## src/rtl/mmio_uart_tx.sv

```systemverilog
// Memory-mapped 8N1 UART transmitter on the data-memory bus: TXDATA/STATUS/BAUD_DIV/CTRL
// registers in a 4-word window, a byte FIFO, and a serialiser with a per-frame divider.
module mmio_uart_tx #(
   parameter int                    ADDR_WIDTH  = 12,
   parameter int                    DATA_WIDTH  = 32,
   parameter logic [ADDR_WIDTH-1:0] BASE_ADDR   = 12'h400,
   parameter int                    FIFO_DEPTH  = 8,
   parameter logic [15:0]           DEFAULT_DIV = 16'd868
) (
   input  logic                  sysclk,
   input  logic                  rst,
   input  logic [ADDR_WIDTH-1:0] addr,
   input  logic [3:0]            byte_w_en,
   input  logic [DATA_WIDTH-1:0] wr_data,
   input  logic                  r_en,
   output logic [DATA_WIDTH-1:0] r_data,
   output logic                  tx,
   output logic                  irq
);

   localparam int PW = (FIFO_DEPTH > 1) ? $clog2(FIFO_DEPTH) : 1;
   localparam int CW = PW + 1;
   localparam logic [CW-1:0] FULL_CNT = CW'(FIFO_DEPTH);

   typedef enum logic [1:0] {
      S_IDLE  = 2'd0,
      S_START = 2'd1,
      S_DATA  = 2'd2,
      S_STOP  = 2'd3
   } state_t;

   state_t                  state_q, state_d;
   logic [7:0]              mem_q [FIFO_DEPTH];
   logic [7:0]              mem_d [FIFO_DEPTH];
   logic [PW-1:0]           wr_ptr_q, wr_ptr_d;
   logic [PW-1:0]           rd_ptr_q, rd_ptr_d;
   logic [CW-1:0]           count_q, count_d;
   logic                    ovf_q, ovf_d;
   logic [15:0]             baud_q, baud_d;
   logic                    tx_en_q, tx_en_d;
   logic [15:0]             div_l_q, div_l_d;
   logic [15:0]             cyc_cnt_q, cyc_cnt_d;
   logic [2:0]              bit_cnt_q, bit_cnt_d;
   logic [7:0]              shift_q, shift_d;
   logic                    tx_q, tx_d;
   logic                    irq_q, irq_d;
   logic [DATA_WIDTH-1:0]   r_data_q, r_data_d;

   logic                    sel_s;
   logic [1:0]              reg_sel_s;
   logic                    wr_s;
   logic                    push_req_s;
   logic                    push_ok_s;
   logic                    sts_clr_s;
   logic                    full_s;
   logic                    empty_s;
   logic                    frame_avail_s;
   logic                    bit_end_s;
   logic                    pop_s;
   logic [15:0]             eff_div_s;
   logic [7:0]              count8_s;
   logic [DATA_WIDTH-1:0]   status_s;
   logic [DATA_WIDTH-1:0]   rd_val_s;

   // Bus decode and FIFO status flags.
   always_comb begin
      sel_s         = (addr[ADDR_WIDTH-1:2] == BASE_ADDR[ADDR_WIDTH-1:2]);
      reg_sel_s     = addr[1:0];
      wr_s          = |byte_w_en;
      full_s        = (count_q == FULL_CNT);
      empty_s       = (count_q == {CW{1'b0}});
      push_req_s    = sel_s && wr_s && (reg_sel_s == 2'd0) && byte_w_en[0];
      push_ok_s     = push_req_s && !full_s;
      sts_clr_s     = sel_s && (reg_sel_s == 2'd1) && byte_w_en[0] && wr_data[3];
      frame_avail_s = tx_en_q && !empty_s;
      bit_end_s     = (cyc_cnt_q == (div_l_q - 16'd1));
      eff_div_s     = (baud_q == 16'd0) ? 16'd1 : baud_q;
   end

   // FSM state register.
   always_ff @(posedge sysclk) begin
      if (rst) begin
         state_q <= S_IDLE;
      end else begin
         state_q <= state_d;
      end
   end

   // FSM next-state logic; STOP chains straight into START when more data is queued.
   always_comb begin
      state_d = state_q;
      case (state_q)
         S_IDLE: begin
            if (frame_avail_s) state_d = S_START;
            else               state_d = S_IDLE;
         end
         S_START: begin
            if (bit_end_s) state_d = S_DATA;
            else           state_d = S_START;
         end
         S_DATA: begin
            if (bit_end_s && (bit_cnt_q == 3'd7)) state_d = S_STOP;
            else                                  state_d = S_DATA;
         end
         S_STOP: begin
            if (bit_end_s && frame_avail_s) state_d = S_START;
            else if (bit_end_s)             state_d = S_IDLE;
            else                            state_d = S_STOP;
         end
         default: state_d = S_IDLE;
      endcase
   end

   // FSM outputs: FIFO pop request and the next serial line level.
   always_comb begin
      pop_s = 1'b0;
      tx_d  = 1'b1;
      case (state_q)
         S_IDLE: begin
            pop_s = frame_avail_s;
            tx_d  = 1'b1;
         end
         S_START: begin
            pop_s = 1'b0;
            tx_d  = 1'b0;
         end
         S_DATA: begin
            pop_s = 1'b0;
            tx_d  = shift_q[0];
         end
         S_STOP: begin
            pop_s = bit_end_s && frame_avail_s;
            tx_d  = 1'b1;
         end
         default: begin
            pop_s = 1'b0;
            tx_d  = 1'b1;
         end
      endcase
   end

   // Bit timing, shift register and the per-frame divider latch.
   always_comb begin
      if (state_q == S_IDLE) begin
         cyc_cnt_d = 16'd0;
      end else if (bit_end_s) begin
         cyc_cnt_d = 16'd0;
      end else begin
         cyc_cnt_d = cyc_cnt_q + 16'd1;
      end

      if (state_q != S_DATA) begin
         bit_cnt_d = 3'd0;
      end else if (bit_end_s) begin
         bit_cnt_d = bit_cnt_q + 3'd1;
      end else begin
         bit_cnt_d = bit_cnt_q;
      end

      if (pop_s) begin
         shift_d = mem_q[rd_ptr_q];
         div_l_d = eff_div_s;
      end else if ((state_q == S_DATA) && bit_end_s) begin
         shift_d = {1'b0, shift_q[7:1]};
         div_l_d = div_l_q;
      end else begin
         shift_d = shift_q;
         div_l_d = div_l_q;
      end
   end

   // FIFO storage, pointers and occupancy; a push into a full FIFO is dropped.
   always_comb begin
      mem_d = mem_q;
      if (push_ok_s) begin
         mem_d[wr_ptr_q] = wr_data[7:0];
         wr_ptr_d        = wr_ptr_q + PW'(1);
      end else begin
         wr_ptr_d        = wr_ptr_q;
      end

      if (pop_s) rd_ptr_d = rd_ptr_q + PW'(1);
      else       rd_ptr_d = rd_ptr_q;

      case ({push_ok_s, pop_s})
         2'b10:   count_d = count_q + CW'(1);
         2'b01:   count_d = count_q - CW'(1);
         default: count_d = count_q;
      endcase
   end

   // Software-visible control registers and the sticky overflow flag.
   always_comb begin
      baud_d  = baud_q;
      tx_en_d = tx_en_q;
      if (sel_s && (reg_sel_s == 2'd2)) begin
         if (byte_w_en[0]) baud_d[7:0]  = wr_data[7:0];
         else              baud_d[7:0]  = baud_q[7:0];
         if (byte_w_en[1]) baud_d[15:8] = wr_data[15:8];
         else              baud_d[15:8] = baud_q[15:8];
      end else begin
         baud_d = baud_q;
      end

      if (sel_s && (reg_sel_s == 2'd3) && byte_w_en[0]) tx_en_d = wr_data[0];
      else                                              tx_en_d = tx_en_q;

      if (push_req_s && full_s) ovf_d = 1'b1;
      else if (sts_clr_s)       ovf_d = 1'b0;
      else                      ovf_d = ovf_q;

      irq_d = (count_d == {CW{1'b0}}) && (state_d == S_IDLE) && tx_en_d;
   end

   // Read mux; samples pre-edge state and holds when r_en is low.
   always_comb begin
      count8_s = 8'(count_q);
      status_s = {16'h0000, count8_s, 4'h0, ovf_q, (state_q != S_IDLE), empty_s, full_s};
      if (sel_s) begin
         case (reg_sel_s)
            2'd1:    rd_val_s = status_s;
            2'd2:    rd_val_s = {16'h0000, baud_q};
            2'd3:    rd_val_s = {31'h0000_0000, tx_en_q};
            default: rd_val_s = '0;
         endcase
      end else begin
         rd_val_s = '0;
      end

      if (r_en) r_data_d = rd_val_s;
      else      r_data_d = r_data_q;
   end

   // Datapath and register file flops.
   always_ff @(posedge sysclk) begin
      if (rst) begin
         mem_q     <= '{default: 8'h00};
         wr_ptr_q  <= '0;
         rd_ptr_q  <= '0;
         count_q   <= '0;
         ovf_q     <= 1'b0;
         baud_q    <= DEFAULT_DIV;
         tx_en_q   <= 1'b0;
         div_l_q   <= 16'd1;
         cyc_cnt_q <= 16'd0;
         bit_cnt_q <= 3'd0;
         shift_q   <= 8'h00;
         tx_q      <= 1'b1;
         irq_q     <= 1'b0;
         r_data_q  <= '0;
      end else begin
         mem_q     <= mem_d;
         wr_ptr_q  <= wr_ptr_d;
         rd_ptr_q  <= rd_ptr_d;
         count_q   <= count_d;
         ovf_q     <= ovf_d;
         baud_q    <= baud_d;
         tx_en_q   <= tx_en_d;
         div_l_q   <= div_l_d;
         cyc_cnt_q <= cyc_cnt_d;
         bit_cnt_q <= bit_cnt_d;
         shift_q   <= shift_d;
         tx_q      <= tx_d;
         irq_q     <= irq_d;
         r_data_q  <= r_data_d;
      end
   end

   assign tx     = tx_q;
   assign irq    = irq_q;
   assign r_data = r_data_q;

endmodule

```

## config.mk

```make
export PLATFORM = asap7
export DESIGN_NAME = mmio_uart_tx
export DESIGN_NICKNAME = d
export VERILOG_FILES = /design/src/rtl/mmio_uart_tx.sv
export SDC_FILE = /design/constraint.sdc
export NUM_CORES = 1
export LEC_CHECK = 0
export BUFFER_PORTS_ARGS = -buffer_cell BUFx4_ASAP7_75t_R
export CORE_MARGIN = 0.75
export CORE_UTILIZATION = 54
export CORNER = TC
export DETAILED_ROUTE_END_ITERATION = 8
export PLACE_DENSITY = 0.88
export SLEW_MARGIN = 20
export SYNTH_ARGS = -nofsm -noshare
export SYNTH_HDL_FRONTEND = slang
export SYNTH_SLANG_ARGS = --single-unit
```

## constraint.sdc

```tcl
# times in ps, capacitances in fF
create_clock -name sysclk -period 495 [get_ports sysclk]
set_clock_uncertainty 20 [all_clocks]
set_input_delay 99 -clock sysclk [delete_from_list [all_inputs] [get_ports sysclk]]
set_output_delay 99 -clock sysclk [all_outputs]
set_load 0.5 [all_outputs]
```

==> results of run 1 <==
## routing by layer
layer / vias up / share of wire (%)
M7: - / 0
M6: 0 / 0
M5: 2 / 2.9
M4: 86 / 10
M3: 514 / 51
M2: 4493 / 36
M1: 3321 / -
## worst max-delay path, stage by stage, from the launching register on
cell and delay, ps:
DFFHQNx1 70, AND4x2 56, AND3x1 31, XNOR2x2 37
OR4x1 44, OR3x1 38, AO21x2 33, INVx3 11
FAx1 29, BUFx3 31, NAND2x1 10, AO21x1 21
AND4x1 30, AO21x1 17
## power by group through the flow
stage,Sequential (mW),Clock [mW],Combinational [mW]
6_report,0.371,0.380,0.0224
5_1_grt,0.371,0.393,0.0235
4_1_cts,0.372,0.381,0.0223
3_5_place_dp,0.385,0,0.0223
3_3_place_gp,0.385,0,0.0222
2_1_floorplan,0.385,0,0.0137
## logic make-up after synthesis
family | count (synthesis) | synth area share [%]
other | 1 | 0.0370
flip-flops | 155 | 38.2
adder cells (fa/ha/maj) | 1 | 0.173
XOR/XNOR | 30 | 4.07
AO/OA/AOI/OAI | 237 | 22.5
AND/OR/NAND/NOR | 339 | 26.2
buffers and inverters | 169 | 8.82
## Yosys cell counts (2+ instances only)
library cell  instances
AND4x1               15
OA21x2               25
AO22x1                6
OA211x2             120
NAND3x1               5
AO221x1               4
XNOR2x2              22
OR2x2                31
OR3x1                39
XOR2x2                8
OAI21x1               9
OR5x1                 7
AND5x1                6
NOR2x1               21
NOR3x1                2
OAI22x1               5
AOI211x1              4
AND3x1               40
AND2x2               29
NAND2x1             132
AO21x2                2
OR4x1                11
BUFx6f                4
INVx1                83
BUFx3                 3
AO21x1               49
AOI21x1               9
DFFHQNx1            155
BUFx2                77
## metrics by stage
stage,util (%),hold slack [ps],setup TNS [ps],std cells
3_3_place_gp,58.8,32.7,-0.557,1084
2_1_floorplan,-,31.2,-24.8,947
4_1_cts,62.0,20.1,0,1116
5_1_grt,62.2,17.0,-13.1,1121
6_report,62.2,21.7,-0.692,1121
3_5_place_dp,58.8,33.4,-8.97,1084
## flip-flops by register name (all words and copies together) (netlist names), 2 cells and up
signal     cells
mem_q         64
count_q        4
cyc_cnt_q     16
wr_ptr_q       3
r_data        16
baud_q        16
rd_ptr_q       3
div_l_q       16
shift_q        8
bit_cnt_q      3
state_q        2
## final cells by class
type	count	share of cell area (%)
sequential	155	33.8
clock inverter	12	1.95
tap	108	2.36
tie	16	0.524
clock buffer	19	3.17
timing repair buffer	120	8.62
inverter	84	2.78
multi-input combinational	607	46.8
## what timing repair did
action | 4_1_cts | 5_1_grt
gates cloned | 0 | 1
setup buffers | 1 | 4
setup endpoints to repair | 2 | 2
gates resized for setup | 0 | 1
pin swaps | 2 | 9
## path summary, 6_finish.rpt
| kind | start | endpoint | slack [ps] | cells after the start |
|---|---|---|---|---|
| worst max-delay path | div_l_q[5]$_SDFFE_PP0P_ | count_q[2]$_SDFF_PP0_ | -0.7 | 13 |
| worst min-delay path | addr[0] | ovf_q$_SDFFE_PP0P_ | 22 | 2 |
| worst max register to register | div_l_q[5]$_SDFFE_PP0P_ | count_q[2]$_SDFF_PP0_ | -0.7 | 13 |
| worst min register to register | shift_q[0]$_SDFFE_PP0P_ | shift_q[0]$_SDFFE_PP0P_ | 33 | 1 |
==> impl_results.md, run 1 <==
* Status: complete, but fails checks
* Violated checks: setup timing
* CTS Buffer Depth at 2
* Via count at about 8.4k
* Int Power at 0.583 mW
* Area of the core at ~210 µm²
* Gr ovfl total at 0
* Antenna Nets Post-Route at 0
* Finished Cell Area at approximately 130 µm²
* Most frequent cells in the layout: DFFHQNx1, NAND2x1, OA211x2
* Final setup fails at 1
* M2 Use GR at 23.6%
* Max Cap Viol at 0
* Drc violations at 0
* Top_reg_cell synth: DFFHQNx1
* Leak at 147 nW
* Kind of launch point of the worst setup path: flop
* Post-Syn Area at about 120 µm²
* Num rows at 54
* Power share of the combinational group at 2.9%
* Clock Latency Late Sink at 87 ps
* Share of post-route cells with drive strength above 1 at between 30% and 40%
* CTS Buf Count at 17
* M4 WL at 232 µm
* Area of the multi-input gates at between 60 and 70 µm²
* Dpl hpwl at between 1500 and 2000 µm
* Max Slew Vio Count at 0
* Cell taking the most area after synthesis: DFFHQNx1
* Synthesized netlist cell count at between 900 and 1k
* Top post-synthesis cells by area: DFFHQNx1, OA211x2, NAND2x1
* Commonest non-fill, non-tap cell in the layout: DFFHQNx1
* First-pass GRT wire length at about 3700 µm
* Sequential share of power at about 48%
* Ys async rst share at 0%
* Sw Ratio at about a quarter
* Area Growth Syn to Fin at 13.1%
* Largest net degree at the start of global routing at 90
* P_sw at between 0.15 and 0.2 mW
* Critical path peak fanout at 7
* Final hold vios at 0
* Max VDD drop at ~0.0024 V
* Global Route M4 Usage at under 10%
* RSZ-0062 raised after global routing: yes
* Final worst-path cycle share at 100%
* Pre-CTS setup slack at -5.64 ps
* HP Class: in2reg
* Max_slew headroom at 54.1%
* Yosys top cell area share at 38.2%
* CTS root buf: BUFx4
* Final Total Pwr at between 0.7 and 0.8 mW
* Initial Util at approximately 55%
* WL M2 at between 800 and 900 µm
* Die height at about 16 µm
* Sequential area share after synthesis at between 30% and 40%
* Ant diodes at 0
* Busiest layer in global routing: M2
* Reg area at ~45 µm²
* Clk slew on worst S/H paths at between 15 and 20 ps
* DR WL M3 at around 1200 µm
* Yosys cell types at 38
* Critical path class: reg2reg
* Final GP Congestion at a little under 0.6
* Post-Route WL at 2320 µm
* Dpl cell area at 126 µm²
* Ys Warns at 1
* Final worst-path setup slack at -0.692 ps
* Syn avg cell area at approximately 0.13 µm²
* Max Fclk at approximately 2.0 GHz
* Drt first pass iters at 4
* Clock power frac at about 49%
* Worst slew pin tran at 147 ps
* H-tree Lvls at 4
* I/O pin count at between 80 and 90
* Req. time, crit path at roughly 550 ps
* DIE AREA at roughly 270 µm²
* PortBufs at 50
* TritonCTS Sinks at between 150 and 200
* Crit path DAT at around 550 ps
* Post-CTS Hold Buffers at 0
* Routed len/inst at between 2 and 2.5 µm
* Final Net Count at 1053
* Critical Path Sink Type: flop
* Yosys reg bits at 155
* Overall routing resource usage at between 10% and 20%
* Final min period at between 400 and 500 ps
* Fill cells at between 1k and 1.5k
* Starting DRT DRC Count at roughly 220
* M3 usage at 22.4%
* DIE WIDTH at approximately 16 µm
* TritonCTS clock tree: built
* DR vias/cell at between 7 and 8
* Vias in the first global route at just under 8k
* Power per Cell Area at approximately 5800 mW/mm²
Power figures use the tool's default switching activity.
==> run 2, diff against run 1 <==
==> config.mk (replaced) <==
export PLATFORM = asap7
export DESIGN_NAME = mmio_uart_tx
export DESIGN_NICKNAME = d
export VERILOG_FILES = /design/src/rtl/mmio_uart_tx.sv
export SDC_FILE = /design/constraint.sdc
export NUM_CORES = 1
export LEC_CHECK = 0
export BUFFER_PORTS_ARGS = -buffer_cell BUFx3_ASAP7_75t_R
export CORE_MARGIN = 0.75
export CORE_UTILIZATION = 50
export CORNER = TC
export DETAILED_ROUTE_END_ITERATION = 8
export PLACE_DENSITY = 0.83
export REMOVE_ABC_BUFFERS = 1
export SLEW_MARGIN = 20
export SYNTH_ARGS = -nofsm -noshare
export SYNTH_HDL_FRONTEND = slang
export SYNTH_SLANG_ARGS = --single-unit
==> impl_results.md, run 2 (synthesis gave the netlist of run 1 again) <==
* Critical path peak fanout at 8 (+1)
* Final min period at 501 ps (+5.22 ps)
* Status: complete, but fails checks
* PortBufs at 50 (unchanged)
* Commonest non-fill, non-tap cell in the layout: DFFHQNx1
* Die height at 16.9 µm (+3.6%)
* CP max-delay cell: DFFHQNx1
* Dpl cell area at 125 µm² (-1.4%)
* Post-Route WL at 2250 µm (-3.1%)
* DIE WIDTH at 16.9 µm (+3.6%)
* Leak at 142 nW (-3.3%)
* Overall routing resource usage at 9.53% (-1.1 points)
* TritonCTS Sinks at 155 (unchanged)
* Final hold vios at 0 (unchanged)
* Starting DRT DRC Count at 257 (+16%)
* Largest Register: mem_q
* CTS root buf: BUFx4
* Gr ovfl total at 0 (unchanged)
* Initial Util at 51.0% (-4.0 points)
* Final worst-path cycle share at 101% (+1.1 points)
* Worst slew pin tran at 150 ps (+2.68 ps)
* Final worst-path setup slack at -5.91 ps (-5.22 ps)
* Via count at 8304 (-1.3%)
* TritonCTS clock tree: built
* Max Cap Viol at 0 (unchanged)
* Critical path class: reg2reg
* Largest net degree at the start of global routing at 81 (-10%)
* RSZ-0062 raised after global routing: yes
* Finished Cell Area at 131 µm² (-1.7%)
* Req. time, crit path at 552 ps (+6 ps)
* First-pass GRT wire length at 3560 µm (-2.7%)
* Hold Startpoint: addr[0]
* Worst setup path startpoint: div_l_q[5]$_SDFFE_PP0P_
* CP peak stage delay at 71 ps (+2 ps)
* Final Net Count at 1042 (-1.0%)
* Clk slew on worst S/H paths at 17 ps (about the same)
* Clock Latency Late Sink at 87 ps (about the same)
* DIE AREA at 285 µm² (+7.3%)
* Max Fclk at 2.00 GHz (-1.0%)
* DR vias/cell at 7.45 (-0.80%)
* Max reg flops at 64 (unchanged)
* Vias in the first global route at 7593 (-1.6%)
* Dpl hpwl at 1570 µm (-0.90%)
* Critical Path Sink Type: flop
* Pre-CTS setup slack at -20.9 ps (-15.3 ps)
* Most frequent cells in the layout: DFFHQNx1, NAND2x1, OA211x2
* Routed len/inst at 2.01 µm (-2.5%)
* Final setup fails at 2 (+1)
* Drc violations at 0 (unchanged)
* Antenna Nets Post-Route at 0 (unchanged)
* Share of post-route cells with drive strength above 1 at 38.4% (-0.51 points)
* Max_slew headroom at 53.2% (-0.84 points)
* Crit-path leading delay family: simple AND/OR/NAND/NOR gates
* Drt first pass iters at 6 (+2)
* Max Slew Vio Count at 0 (unchanged)
* H-tree Lvls at 4 (unchanged)
* Ant diodes at 0 (unchanged)
* Area of the core at 232 µm² (+7.9%)
* Crit path DAT at 558 ps (+12 ps)
* CTS Buffer Depth at 2 (unchanged)
* Area Growth Syn to Fin at 11.1%
* RR Startpoint: div_l_q[5]$_SDFFE_PP0P_
* Max VDD drop at 0.00244 V (+0.14%)
* Most frequent cell on the critical path: OA211x2
* Post-layout util at 56.6% (-5.5 points)
* Num rows at 56 (+3.7%)
* CTS Buf Count at 17 (unchanged)
* Buffer and inverter count on the worst path at 1 (-1)
* Violated checks: setup timing
* Kind of launch point of the worst setup path: flop
* Final GP Congestion at 0.563 (-3.2%)
* HP Class: in2reg
* Power per Cell Area at 5580 mW/mm² (-3.6%)
* I/O pin count at 85 (unchanged)
* Worst path cell trace: AND4x2 > AND3x1 > XNOR2x2 > OR4x1 > OR3x1 > AO21x2 > INVx3 > FAx1 > OA211x2 > AO21x1 > AND4x1 > OA211x2
## run 2: cell count changes in the layout (fill, tap and decap cells not counted), sizes merged
cell	change
BUF	-10
## run 2: where the power goes
part	internal [mW]	switching, mW	total, mW
Clock	0.169	0.171	0.340
Combinational	0.00836	0.0131	0.0216
Sequential	0.371	0.000497	0.371
Total	0.548	0.184	0.733
## run 2: per-stage QoR
step                power (mW)  TNS [ps]  hold WS, ps  instances
floorplan                0.392     -1035         31.2        862
global placement         0.406     -18.7         33.0       1077
detailed placement       0.407     -32.4         33.4       1077
CTS                      0.733     -1.16         14.1       1112
global route             0.746     -29.7         13.0       1115
finish                   0.733     -10.2         16.8       1115
## run 2: routing by layer
layer / vias up / global-route usage, % / wire, µm
M2: 4472 / 22.4 / 869
M3: 455 / 19.5 / 1120
M5: 0 / 2.53 / 64
M6: 0 / 0 / 0
M7: - / 0 / 0
M1: 3300 / - / -
M4: 77 / 2.01 / 189
## run 2: cell type report
class	count	area [µm²]
clock inverters	12	2.48
well taps	112	3.27
multi-input cells	607	62.5
clock buffers	20	3.67
fillers	1119	101
inverters	84	3.72
repair buffers	109	9.77
tie cells	16	0.700
flip-flops and latches	155	45.2
## run 2: worst register-to-register path, stage by stage, from the launching register on
cell and delay (ps):
DFFHQNx1 71, AND4x2 58, AND3x1 32, XNOR2x2 37, OR4x1 43, OR3x1 39, AO21x2 33, INVx3 11
FAx1 30, OA211x2 40, AO21x1 25, AND4x1 19, OA211x2 36
## run 2: repair_timing
item / in CTS / in global routing
gates resized for setup: 3 / 1
gates cloned: 0 / 0
setup endpoints to repair: 3 / 2
setup buffers: 3 / 3
hold buffers: 0 / 0
pin swaps: 5 / 2
## run 2: final timing paths
check / endpoint / slack (ps) / cells past startpoint
worst min register to register: shift_q[2]$_SDFFE_PP0P_ / 33 / 1
worst max register to register: irq$_SDFF_PP0_ / -6 / 12
worst min-delay path: ovf_q$_SDFFE_PP0P_ / 17 / 2
worst max-delay path: irq$_SDFF_PP0_ / -6 / 12
==> run 3, diff against run 2 <==
--- a/config.mk
+++ b/config.mk
@@ -10,8 +10,9 @@
 export CORE_UTILIZATION = 50
 export CORNER = TC
 export DETAILED_ROUTE_END_ITERATION = 8
-export PLACE_DENSITY = 0.83
+export PLACE_DENSITY = 0.81
 export REMOVE_ABC_BUFFERS = 1
+export SKIP_LAST_GASP = 1
 export SLEW_MARGIN = 20
 export SYNTH_ARGS = -nofsm -noshare
 export SYNTH_HDL_FRONTEND = slang
==> constraint.sdc (replaced) <==
# times in ps, capacitances in fF
create_clock -name sysclk -period 500 [get_ports sysclk]
set_clock_uncertainty 20 [all_clocks]
set_input_delay 100 -clock sysclk [delete_from_list [all_inputs] [get_ports sysclk]]
set_output_delay 100 -clock sysclk [all_outputs]
set_load 0.5 [all_outputs]
==> impl_results.md, run 3 (synthesis gave the netlist of run 1 again) <==
* Status: complete, but fails checks
* Violated checks: setup timing
* Worst slew pin tran at 149 ps (-1.02 ps)
* I/O pin count at 85 (unchanged)
* M4 WL at 197 µm (+4.2%)
* Dpl hpwl at 1550 µm (-1.2%)
* Antenna Nets Post-Route at 0 (unchanged)
* Final worst-path setup slack at -3.97 ps (+1.94 ps)
* WL M2 at 887 µm (+2.1%)
* Critical path class: reg2reg
* Starting DRT DRC Count at 308 (+20%)
* TritonCTS clock tree: built
* PortBufs at 50 (unchanged)
* H-tree Lvls at 4 (unchanged)
* Clock Latency Late Sink at 90 ps (+3 ps)
* Final GP Congestion at 0.569 (+0.99%)
* Post-layout util at 56.9% (+0.21 points)
* Final hold vios at 0 (unchanged)
* Gr ovfl total at 0 (unchanged)
* Commonest non-fill, non-tap cell in the layout: DFFHQNx1
* Pre-CTS setup slack at -5.18 ps (+15.7 ps)
* Num rows at 56 (unchanged)
* Area of the core at 232 µm² (unchanged)
* Dpl cell area at 124 µm² (about the same)
* Vias in the first global route at 7603 (+0.13%)
* DIE WIDTH at 16.9 µm (unchanged)
* Finished Layout Cells at 1111 (-0.36%)
* Final Net Count at 1038 (-0.38%)
* Via count at 8425 (+1.5%)
* CTS Buffer Depth at 2 (unchanged)
* Max Cap Viol at 0 (unchanged)
* Share of post-route cells with drive strength above 1 at 38.1% (-0.25 points)
* Max Slew Vio Count at 0 (unchanged)
* Req. time, crit path at 556 ps (+5 ps)
* Finished Cell Area at 132 µm² (+0.37%)
* First-pass GRT wire length at 3630 µm (+2.0%)
* Final setup fails at 1 (-1)
* Largest net degree at the start of global routing at 74 (-8.6%)
* CTS Buf Count at 17 (unchanged)
* Max_slew headroom at 53.5% (+0.32 points)
* TritonCTS Sinks at 155 (unchanged)
* Drt first pass iters at 4 (-2)
* Final min period at 504 ps (+3.06 ps)
* Initial Util at 51.0% (unchanged)
* Final Total Pwr at 0.744 mW (+1.6%)
* Final worst-path cycle share at 101% (-0.40 points)
* Die height at 16.9 µm (unchanged)
* Leak at 142 nW (-0.33%)
* Max reg flops at 64 (unchanged)
* Reg area at 45.2 µm² (unchanged)
* Most frequent cells in the layout: DFFHQNx1, NAND2x1, OA211x2
* CP max-delay cell: DFFHQNx1
* CP peak stage delay at 56 ps (-15 ps)
* Ant diodes at 0 (unchanged)
* Routed len/inst at 2.04 µm (+1.1%)
* Area Growth Syn to Fin at 11.5%
* Area of the multi-input gates at 62.5 µm² (unchanged)
* Post-Route WL at 2260 µm (+0.76%)
* Fill cells at 1161 (+3.8%)
* Overall routing resource usage at 9.77% (+0.23 points)
* HP Class: in2reg
* DR vias/cell at 7.58 (+1.8%)
* Post-placement cell count at 1075 (-0.19%)
* Critical Path Sink Type: flop
* Critical path peak fanout at 6 (-2)
* Max VDD drop at 0.00281 V (+15%)
* Clk slew on worst S/H paths at 18 ps (about the same)
* Power per Cell Area at 5650 mW/mm² (+1.2%)
* Max Fclk at 1.98 GHz (-0.61%)
* Kind of launch point of the worst setup path: flop
* CTS root buf: BUFx4
* RSZ-0062 raised after global routing: yes
* Largest Register: mem_q
* Crit path DAT at 560 ps (+3 ps)
* DR WL M3 at 1120 µm (about the same)
* Drc violations at 0 (unchanged)
* Worst path cell trace: AND4x2 > BUFx6f > AND4x1 > XNOR2x2 > OR4x1 > OR3x1 > AO21x2 > INVx3 > FAx1 > OA211x2 > AO21x1 > AND4x1 > OA211x2
* DIE AREA at 285 µm² (unchanged)
* Top Metal Used: M5
## run 3: worst paths after layout
check,startpoint,to,slack [ps],depth (start not counted)
setup / recovery,div_l_q[1]$_SDFFE_PP0P_,irq$_SDFF_PP0_,-4,13
hold / removal,addr[0],ovf_q$_SDFFE_PP0P_,16,2
hold reg to reg,shift_q[2]$_SDFFE_PP0P_,shift_q[2]$_SDFFE_PP0P_,33,1
setup reg to reg,div_l_q[1]$_SDFFE_PP0P_,irq$_SDFF_PP0_,-4,13
## run 3: area by class of cell
| type | instances | area share, % |
|---|---|---|
| Multi-Input combinational cell | 607 | 47.4 |
| Sequential cell | 155 | 34.3 |
| Timing Repair Buffer | 105 | 7.09 |
| Inverter | 84 | 2.82 |
| Clock buffer | 18 | 2.71 |
| Clock inverter | 14 | 2.64 |
| Tap cell | 112 | 2.48 |
| Tie cell | 16 | 0.531 |
## run 3: what timing repair did
item                       in CTS  in global routing
setup endpoints to repair       1                  1
gates cloned                    0                  1
resized for setup               1                  0
pin swaps                       0                 10
hold buffers                    0                  0
setup buffers                   0                  3
## run 3: power breakdown
group	switching [mW]	internal (mW)	leakage, nW
sequential	0.000494	0.367	33.9
clock	0.183	0.173	7.93
combinational	0.0129	0.00824	100
total	0.196	0.548	142
## run 3: routing by layer
| layer | vias up | track usage, % |
|---|---|---|
| M7 | - | 0 |
| M6 | 0 | 0 |
| M5 | 0 | 2.20 |
| M4 | 64 | 2.16 |
| M3 | 493 | 20.0 |
| M2 | 4576 | 23.2 |
| M1 | 3292 | - |
## run 3: per-stage QoR
step | hold slack, ps | setup TNS (ps)
5_1_grt | 12.2 | -17.9
3_5_place_dp | 33.2 | -5.18
3_3_place_gp | 32.7 | -2.34
4_1_cts | 15.1 | 0
2_1_floorplan | 31.2 | -890
6_report | 15.6 | -3.97
## run 3: critical path, delay by kind of cell (launching register included)
kind	cells	cell delay, ps
compound gates	4	136
xor+xnor	1	38
fa+ha+maj	1	35
buf+inv	2	36
flops	1	56
simple gates	5	173
